--- src/rtl/grant_busy_pkg.sv ---
`default_nettype none
// +--------------------------------------------------------------------------+
// | Package     : grant_busy_pkg                                             |
// | Description : Shared types, default constants and the delay clamp helper |
// |               for the grant/busy handshake sequencer.                    |
// | Revision    : 1.0 - initial release                                      |
// +--------------------------------------------------------------------------+
package grant_busy_pkg;

  // Sequencer phases; explicit 2-bit encoding.
  typedef enum logic [1:0] {
    IDLE  = 2'd0,
    WAIT  = 2'd1,
    GRANT = 2'd2,
    BUSY  = 2'd3
  } state_e;

  localparam int unsigned BUSY_LEN_DEFAULT        = 5;
  localparam int unsigned MIN_GRANT_DELAY_DEFAULT = 3;

  // Effective req-to-grant delay: the requested delay, but never shorter than
  // the minimum. Operates on a generous width; callers size-cast the result.
  function automatic logic [15:0] eff_delay(input logic [15:0] grant_delay,
                                            input logic [15:0] min_delay);
    return (grant_delay < min_delay) ? min_delay : grant_delay;
  endfunction

endpackage
`default_nettype wire

--- src/rtl/sat_down_counter.sv ---
`default_nettype none
// +--------------------------------------------------------------------------+
// | Module      : sat_down_counter                                           |
// | Description : Loadable down-counter that saturates at zero, with zero    |
// |               and one flags. Load has priority over decrement.           |
// | Ports       : clk, rst       - clock, synchronous active-high reset      |
// |               i_load         - load i_load_val this cycle                |
// |               i_load_val[W]  - value to load                             |
// |               i_dec          - decrement (ignored at zero)               |
// |               o_count[W]     - current count                             |
// |               o_is_zero      - count == 0                                |
// |               o_is_one       - count == 1                                |
// | Revision    : 1.0 - initial release                                      |
// +--------------------------------------------------------------------------+
module sat_down_counter #(
  parameter int W = 8
) (
  input  logic         clk,
  input  logic         rst,
  input  logic         i_load,
  input  logic [W-1:0] i_load_val,
  input  logic         i_dec,
  output logic [W-1:0] o_count,
  output logic         o_is_zero,
  output logic         o_is_one
);

  logic [W-1:0] count_q;
  logic [W-1:0] count_d;

  always_comb begin
    count_d = count_q;
    if (i_load) begin
      count_d = i_load_val;
    end else if (i_dec && (count_q != '0)) begin
      count_d = count_q - W'(1);
    end
  end

  always_ff @(posedge clk) begin
    if (rst) begin
      count_q <= '0;
    end else begin
      count_q <= count_d;
    end
  end

  assign o_count   = count_q;
  assign o_is_zero = (count_q == '0);
  assign o_is_one  = (count_q == W'(1));

endmodule
`default_nettype wire

--- src/rtl/grant_busy_sequencer.sv ---
`default_nettype none
// +--------------------------------------------------------------------------+
// | Module      : grant_busy_sequencer                                       |
// | Description : Accepts a request, waits a clamped programmable delay,     |
// |               pulses grant/start, then holds busy for BUSY_LEN cycles.   |
// |               One further request can be queued while busy.             |
// | Ports       : clk               - clock, rising edge                     |
// |               rst               - synchronous active-high reset          |
// |               req               - request, sampled every cycle           |
// |               grant_delay[DW]   - requested delay, sampled on accept     |
// |               cancel            - aborts a transaction in WAIT only      |
// |               grant, start      - one-cycle pulse (identical)            |
// |               busy              - BUSY_LEN cycles after start            |
// |               done              - pulse on the last busy cycle           |
// |               pending           - a queued request is waiting            |
// | Revision    : 1.0 - initial release                                      |
// +--------------------------------------------------------------------------+
module grant_busy_sequencer
  import grant_busy_pkg::*;
#(
  parameter int unsigned BUSY_LEN        = BUSY_LEN_DEFAULT,
  parameter int unsigned MIN_GRANT_DELAY = MIN_GRANT_DELAY_DEFAULT,
  parameter int          DELAY_W         = 4
) (
  input  logic               clk,
  input  logic               rst,
  input  logic               req,
  input  logic [DELAY_W-1:0] grant_delay,
  input  logic               cancel,
  output logic               grant,
  output logic               start,
  output logic               busy,
  output logic               done,
  output logic               pending
);

  // Effective delay carries one extra bit so the clamp value always fits.
  localparam int DW    = DELAY_W + 1;
  localparam int BW    = $clog2(BUSY_LEN + 1);
  localparam int CNT_W = (DW > BW) ? DW : BW;

  state_e state_q, state_d;
  logic   grant_q, grant_d;
  logic   busy_q, busy_d;
  logic   done_q, done_d;
  logic   pending_q, pending_d;

  logic [DW-1:0]    w_eff_d;
  logic [DW-1:0]    w_eff_d_m1;
  logic             w_cnt_load;
  logic [CNT_W-1:0] w_cnt_load_val;
  logic             w_cnt_dec;
  logic [CNT_W-1:0] w_cnt;
  logic             w_cnt_is_zero;
  logic             w_cnt_is_one;

  assign w_eff_d    = DW'(eff_delay(16'(grant_delay), 16'(MIN_GRANT_DELAY)));
  assign w_eff_d_m1 = w_eff_d - DW'(1);

  sat_down_counter #(
    .W (CNT_W)
  ) u_cnt (
    .clk        (clk),
    .rst        (rst),
    .i_load     (w_cnt_load),
    .i_load_val (w_cnt_load_val),
    .i_dec      (w_cnt_dec),
    .o_count    (w_cnt),
    .o_is_zero  (w_cnt_is_zero),
    .o_is_one   (w_cnt_is_one)
  );

  always_comb begin
    state_d        = state_q;
    pending_d      = pending_q;
    w_cnt_load     = 1'b0;
    w_cnt_load_val = '0;
    w_cnt_dec      = 1'b0;

    case (state_q)
      IDLE: begin
        // A request left queued by the final busy cycle is serviced here.
        if (req || pending_q) begin
          state_d        = WAIT;
          w_cnt_load     = 1'b1;
          w_cnt_load_val = CNT_W'(w_eff_d_m1);
          pending_d      = 1'b0;
        end
      end
      WAIT: begin
        if (cancel) begin
          // Cancel also discards any queued request, including one arriving now.
          state_d   = IDLE;
          pending_d = 1'b0;
        end else begin
          w_cnt_dec = 1'b1;
          if (req) pending_d = 1'b1;
          if (w_cnt_is_one || w_cnt_is_zero) state_d = GRANT;
        end
      end
      GRANT: begin
        state_d        = BUSY;
        w_cnt_load     = 1'b1;
        w_cnt_load_val = CNT_W'(BUSY_LEN);
        if (req) pending_d = 1'b1;
      end
      BUSY: begin
        w_cnt_dec = 1'b1;
        if (req) pending_d = 1'b1;
        if (w_cnt_is_one || w_cnt_is_zero) begin
          // Decision uses pending_q: a req in this same cycle only queues.
          if (pending_q) begin
            state_d        = WAIT;
            w_cnt_load     = 1'b1;
            // Full D here (not D-1): the turnaround includes this boundary cycle.
            w_cnt_load_val = CNT_W'(w_eff_d);
            pending_d      = 1'b0;
          end else begin
            state_d = IDLE;
          end
        end
      end
      default: begin
        state_d = IDLE;
      end
    endcase

    grant_d = (state_d == GRANT);
    busy_d  = (state_d == BUSY);
    // done is registered, so it is raised one cycle ahead of the last busy cycle.
    done_d  = ((state_q == GRANT) && (BUSY_LEN == 1)) ||
              ((state_q == BUSY) && (state_d == BUSY) && (w_cnt == CNT_W'(2)));
  end

  always_ff @(posedge clk) begin
    if (rst) begin
      state_q   <= IDLE;
      grant_q   <= 1'b0;
      busy_q    <= 1'b0;
      done_q    <= 1'b0;
      pending_q <= 1'b0;
    end else begin
      state_q   <= state_d;
      grant_q   <= grant_d;
      busy_q    <= busy_d;
      done_q    <= done_d;
      pending_q <= pending_d;
    end
  end

  assign grant   = grant_q;
  assign start   = grant_q;
  assign busy    = busy_q;
  assign done    = done_q;
  assign pending = pending_q;

endmodule
`default_nettype wire

--- config.mk ---
export PLATFORM = ihp-sg13g2
export DESIGN_NAME = grant_busy_sequencer
export DESIGN_NICKNAME = d
export VERILOG_FILES = /design/src/rtl/grant_busy_pkg.sv /design/src/rtl/sat_down_counter.sv /design/src/rtl/grant_busy_sequencer.sv
export SDC_FILE = /design/constraint.sdc
export NUM_CORES = 1
export LEC_CHECK = 0
export BUFFER_PORTS_ARGS = -buffer_cell sg13g2_buf_2
export CORE_MARGIN = 17
export CORE_UTILIZATION = 30
export CTS_BUF_LIST = sg13g2_buf_4
export CTS_CLUSTER_SIZE = 5
export DETAILED_ROUTE_END_ITERATION = 16
export HOLD_SLACK_MARGIN = 0.02
export PLACE_DENSITY = 0.51
export SYNTH_ARGS = -nofsm -noshare
export SYNTH_HDL_FRONTEND = slang
export SYNTH_SLANG_ARGS = --single-unit
--- constraint.sdc ---
create_clock -name clk -period 1.9 [get_ports clk]
set_input_delay 0.38 -clock clk [delete_from_list [all_inputs] [get_ports clk]]
set_output_delay 0.38 -clock clk [all_outputs]
set_load 0.05 [all_outputs]
==> flow_results.org, run 1 <==
** Synthesis
- After synthesis the netlist holds a flip-flop and latch count of 11.
- Count of different cell masters after synthesis :: 27
- Summing every instance area after synthesis gives 1250 um2.
- Cell count after synthesis :: 84
- Sequential cells were found to cover 43.2% of the synthesized design area.
- After synthesis, the mean cell area works out to 14.8 um2.
- Synth warnings :: 1

** Clock tree
- The longest clock path from root to sink contains 2 buffers.
- CTS Root Cell :: buf_4
- Hold-fix buffers, CTS :: 0
- CTS clock-pin slew for the worst setup and hold paths :: around 0.050 ns
- Count of cells resized by post-cts repair :: 0
- CTS saw 11 sinks.
- In this run the number of H-tree levels came out at 1.
- TritonCTS clock tree :: done
- In this run, CTS created clock tree buffers numbering 3.
- Clock network latency to the later pin of the worst-skew pair :: 0.17 ns
- Post-CTS setup-driven buffer insertion count :: 0

** STA
- In the final timing run, aggregate negative setup slack is 0 ns.
- Across the routed clock network, the largest skew measured is between 0.004 and 0.005 ns.
- Count of final setup violators :: 0
- Count of final hold-check violations :: 0
- Pins over their fanout limit :: 0
- Final period util :: 58.6%
- Headroom to the max-slew limit came out at 91.3%.
- For the pin with the worst max-slew slack, the measured transition is between 0.2 and 0.25 ns.
- Unrepaired setup endpoints after global routing :: false
- The clock period could shrink to between 1 and 1.5 ns.
- F_max :: around 0.90 GHz
- The max-slew violation count came to 0.

** Routing
- Summing over every cut layer, the via total after detailed routing is approximately 640.
- Once detail routing completed, the nets flagged for antenna violations numbered 0.
- Vias per Instance :: a little under 6
- Wires add up to between 2000 and 2500 um.
- The first routing iteration left between 80 and 90 violations.
- First-pass DRT Iterations :: 4
- Average routed wire per standard cell :: approximately 20 um
- Remaining routing DRC violations :: 0

** Die
- The initial utilization of the core area, before any placement, comes to 32.3%.
- The floorplan has 16 rows.
- Die span in x :: 98.5 um
- Pin placement for this block handled 13 I/O pins.
- Placeable core region :: a little under 4000 um2
- The die covers ~9700 um2.
- The die is 98.5 um tall.
- Across the placement rows, the number of tap cells is 0.

** GRT
- Maximum number of pins on one net before global-route repair :: 9
- Number of antenna violations at the first check in global routing :: 0
- Global-route wire length before repair :: roughly 3700 um
- Vias in the first global route :: between 600 and 700
- Summed over all layers, the global routing overflow is 0.
- Overall Global Routing Usage :: between 3 and 4%

** Power and ir drop
- Leak Pwr :: 153 nW
- Power per cell area :: between 300 and 400 nW/um2
- Worst vdd ir :: between 1000 and 1500 uV

** Worst setup path
- The setup path with the least slack is of type register to register.
- Startpoint class of the critical path :: register
- Data arrives at the worst endpoint at ~1.2 ns.
- STA puts the critical path data required time at 1.93 ns.
- Of all nets on the critical path, the largest fanout is 7.
- Sort of element at the end of the critical path :: register
- Across all register-to-register paths, the minimum setup slack is roughly 0.79 ns.
- For the worst flop-to-flop path, the logic depth is 5.

** Finish
- From synthesis to final layout, the design area changed by 17.9%.
- Number of nets in the finished design :: about 120
- Commonest cells after routing, fill and taps aside :: 12 x buf_2, 11 x dfrbpq_1, 11 x tiehi, 10 x o21ai_1, 9 x inv_1
- Most common cell after layout, fill and taps aside :: buf_2
- In the final layout, the share of cells above drive strength 1 is between 20% and 30%.
- Number of filler cells placed in the layout :: approximately 260
- Area of all placed cells without fillers :: approximately 1500 um2
- The repair_antennas step left the layout with diodes totalling 0.

** Run status
- The run finished with clean final reports.

** Placed design
- Post-placement cell area :: around 1400 um2
- Estimated wirelength of the detail-placed design :: roughly 1800 um
- Port buffering added 12 buffers.
- Gpl congestion :: between 0.4 and 0.5

** Worst hold path
- Along the worst hold path, the cell count comes to 2.
- Path category of the worst min-delay check :: register to register

** Job
- Max Cap Viol :: 0
[worst max-delay path, stage by stage, from the launching register on]
cell	delay, ns
dfrbpq_1	0.26
and2_2	0.15
and4_2	0.22
nor2_2	0.08
a221oi_1	0.16
a221oi_1	0.10
[cells by family after synthesis]
group	synth area share, %
compound gates	20.2
xor+xnor	2.33
buf+inv	5.24
flops	43.2
other cells	0.582
simple gates	28.4
[cell usage after synthesis (all sizes together)]
cell,instances,share of area [%]
dfrbpq,11,43
nor2,11,7.3
o21ai,10,7.3
inv,9,4.1
nor3,8,7.0
a221oi,5,5.8
a21oi,4,3.3
nor4,4,3.5
or2,3,2.2
a21o,2,2.0
a22oi,2,1.7
and2,2,1.6
and4,2,2.5
buf,2,1.2
nand3,2,1.5
xnor2,2,2.3
nand2,1,0.58
nand2b,1,0.73
nand4,1,0.87
nor2b,1,0.73
tiehi,1,0.58
[state kept, by name, indices dropped and copies added, names as in the netlist]
name / count
busy: 1
u_cnt.o_count: 5
done: 1
pending: 1
state_q: 2
grant: 1
[final cells by class]
cell class	count	area, um2	share of cell area [%]
inverters	9	50.8	3.46
multi-input cells	61	635	43.2
tie cells	11	79.8	5.43
repair buffers	13	116	7.90
flip-flops and latches	11	539	36.7
clock buffers	3	43.5	2.96
clock inverters	1	5.44	0.370
[per-stage QoR]
step	power [W]	utilization, %	hold slack [ns]	setup WS [ns]	std cells
global placement	0.000474	36.8	0.297	0.691	105
CTS	0.000586	38.1	0.310	0.790	109
global route	0.000612	38.1	0.350	0.683	109
finish	0.000581	38.1	0.304	0.786	109
floorplan	0.000444	-	0.274	0.758	94
detailed placement	0.000473	36.8	0.296	0.646	105
[per-layer routing]
| layer | part of all wire (%) | GRT usage, % | wire length [um] | up-vias |
|---|---|---|---|---|
| Metal5 | 0 | 0 | 0 | - |
| Metal4 | 2.4 | 0 | 52 | 0 |
| Metal3 | 50 | 5.93 | 1080 | 11 |
| Metal2 | 48 | 8.63 | 1030 | 279 |
| Metal1 | - | - | - | 351 |
[worst paths after layout]
check / start / endpoint
min reg2reg: u_cnt.o_count[4] / u_cnt.o_count[4]
max: state_q[1] / u_cnt.o_count[0]
min: u_cnt.o_count[4] / u_cnt.o_count[4]
max reg2reg: state_q[1] / u_cnt.o_count[0]
[power by group]
part	internal (W)	switching, W
sequential	0.000341	0.0000165
combinational	0.0000443	0.0000689
clock	0.0000596	0.0000506
(Power assumes the default switching activity.)
==> run 2: changes to the inputs <==
PLACE_DENSITY = 0.53   (was 0.51)
clock period = 1 ns   (was 1.9 ns; I/O delays follow)
==> flow_results.org, run 2 (synthesized netlist as in run 1, its figures left out) <==
** Finish
- The share of final-layout standard cells stronger than drive strength 1 was 23.7% (was 22.0%).
- Max reg flops :: 5 (unchanged)
- The share of the core filled with cells is 45.0% (was 38.1%).
- Antenna cell count :: 0 (unchanged)
- Number of nets in the finished design :: 148 (was 118)
- The most common library cell in the layout ignoring fill and taps is buf_1 (was buf_2).
- The count of non-filler cells in the finished layout is 139 (was 109).
- Growth of design area from synthesis to finish :: 39.4% (was 17.9%)
- Commonest cells after routing, fill and taps aside: 27 x buf_1, 13 x buf_2, 11 x tiehi, 10 x o21ai_1 (was 12 x buf_2, 11 x dfrbpq_1, 11 x tiehi, 10 x o21ai_1, 9 x inv_1).

** Routing
- Overall via count from detail_route :: 758 (was 641)
- Remaining routing DRC violations :: 0 (unchanged)
- The average wire per cell in the routed design came to 18.9 um (was 19.9 um).
- First-pass DRT Iterations :: 4 (unchanged)
- Vias per Instance :: 5.45 (was 5.88)
- The number of design-rule violations left by the first detailed-router iteration is 77 (was 84).
- Total detailed-routing wirelength :: 2630 um (was 2160 um)
- Final ANT Viol Nets :: 0 (unchanged)

** GRT
- The first-pass GRT wire length is 4320 um (was 3740 um).
- The number of global-route vias before repair came to 736 (was 639).
- Number of antenna violations at the first check in global routing :: 0 (unchanged)
- Maximum number of pins on one net before global-route repair :: 8 (was 9)
- The all-layer global routing usage was 4.15% (was 3.56%).
- The overflow left after global routing came to 0 (unchanged).

** STA
- The normalized max-slew margin is 92.6% (was 91.3%).
- The setup TNS after final layout is -0.0119 ns (was 0 ns).
- Final setup slack of the worst path :: -0.00707 ns (was 0.786 ns)
- Final period util :: 101% (was 58.6%)
- Clock skew :: 0.000340 ns (was 0.00434 ns)
- The final setup violation count is 2 (was 0).
- F_max :: 0.993 GHz (was 0.898 GHz)
- Unrepaired setup endpoints after global routing :: true (was false)
- Final max-slew violation count :: 0 (unchanged)
- Post-layout min period :: 1.01 ns (was 1.11 ns)
- The number of max-fanout violations in the final report was 0 (unchanged).
- The transition time at the pin with the least slew margin was 0.184 ns (was 0.217 ns).
- The final-report hold violation count is 0 (unchanged).

** Clock tree
- The maximum level of the CTS H-tree is 1 (unchanged).
- Clock network latency to the later pin of the worst-skew pair :: 0.17 ns (about the same)
- TritonCTS clock tree :: done (unchanged)
- The number of buffers between clock root and the deepest sink is 2 (unchanged).
- CTS Root Cell :: buf_4 (unchanged)
- CTS clock-pin slew for the worst setup and hold paths :: 0.04 ns (was 0.05 ns)
- Number of buffers added by the clock tree synthesis step :: 3 (unchanged)
- The number of sinks handled by clock tree synthesis came to 11 (unchanged).

** Worst setup path
- Max Fanout on Critical Path :: 6 (was 7)
- Start-to-end type of the worst setup path :: register to register (unchanged)
- The data required time of the critical path came to 1.04 ns (was 1.93 ns).
- Sort of element at the end of the critical path :: register (unchanged)
- Startpoint class of the critical path :: register (unchanged)
- The data arrival time of the worst path is 1.05 ns (was 1.15 ns).

** Power and ir drop
- Leak Pwr :: 136 nW (was 153 nW)
- Worst vdd ir :: 5080 uV (was 1420 uV)
- Overall power :: 0.00117 W (was 0.000581 W)
- Power per cell area :: 672 nW/um2 (was 395 nW/um2)

** Worst hold path
- The class of the tightest hold or removal check is input port to register (was register to register).

** Die
- I/O pin cnt :: 13 (unchanged)
- Die span in x :: 98.5 um (unchanged)
- The floorplan die height came to 98.5 um (unchanged).
- The initial standard-cell utilization of the core came to 32.3% (unchanged).
- The number of tap cells added at floorplan was 0 (unchanged).
- Placeable core region :: 3860 um2 (unchanged)
- Placement row count :: 16 (unchanged)
- Overall die area :: 9690 um2 (unchanged)

** Placed design
- The last weighted congestion value of the routability-driven placer is 0.491 (was 0.483).
- The number of port buffers was 12 (unchanged).
- Estimated wirelength of the detail-placed design :: 2060 um (was 1790 um)
- Total instance count after detailed placement :: 124 (was 105)

** Job
- The max-capacitance violation count was 0 (unchanged).

** Run status
- Status: finished with violations (was complete, no violations).
- The final reports fail on negative setup slack.
-- run 2: timing repair --
action | in CTS | in global routing
resized for setup | 3 | 4
endpoints found under the setup margin | 4 | 6
hold endpoints to repair | 0 | 0
setup buffers | 2 | 9
hold buffers | 0 | 0
pin swaps | 4 | 12
-- run 2: final cells by class --
| cell class | count | area [um2] |
|---|---|---|
| Tie cell | 11 | 79.8 |
| Timing Repair Buffer | 43 | 376 |
| Clock buffer | 3 | 43.5 |
| Inverter | 9 | 52.6 |
| Sequential cell | 11 | 546 |
| Fill cell | 261 | 2120 |
| Multi-Input combinational cell | 61 | 635 |
| Clock inverter | 1 | 5.44 |
-- run 2: routing by layer --
layer / global-route usage, % / up-vias / wire [um]
Metal1: - / 411 / -
Metal2: 10.3 / 333 / 1370
Metal3: 6.70 / 14 / 1210
Metal4: 0 / 0 / 51
Metal5: 0 / - / 0
-- run 2: worst max-delay path: stages (launching register included) --
cell      delay (ns)
dfrbpq_2        0.21
and2_2          0.12
and4_2          0.21
nor3_2          0.07
buf_1           0.09
or2_1           0.10
o21ai_1         0.08
-- run 2: worst paths after layout --
path | from | to | slack [ns] | cells after the start
hold reg to reg | state_q[1] | grant | 0.30 | 1
hold / removal | cancel | grant | 0.18 | 2
setup reg to reg | pending | u_cnt.o_count[1] | -0.007 | 6
setup / recovery | pending | u_cnt.o_count[1] | -0.007 | 6
-- run 2: report_power, final --
group	internal, W	switching (W)
clock	0.000113	0.0000892
sequential	0.000652	0.0000242
combinational	0.000131	0.000160
total	0.000896	0.000273
-- run 2: stage by stage --
step / instance area, um2 / worst slack, ns / hold slack, ns
after floorplan: 1320 / -0.0178 / 0.269
after global placement: 1580 / -0.0216 / 0.316
after detailed placement: 1580 / -0.0425 / 0.317
after CTS: 1650 / 0.00120 / 0.179
after global routing: 1740 / -0.119 / 0.181
final: 1740 / -0.00707 / 0.183
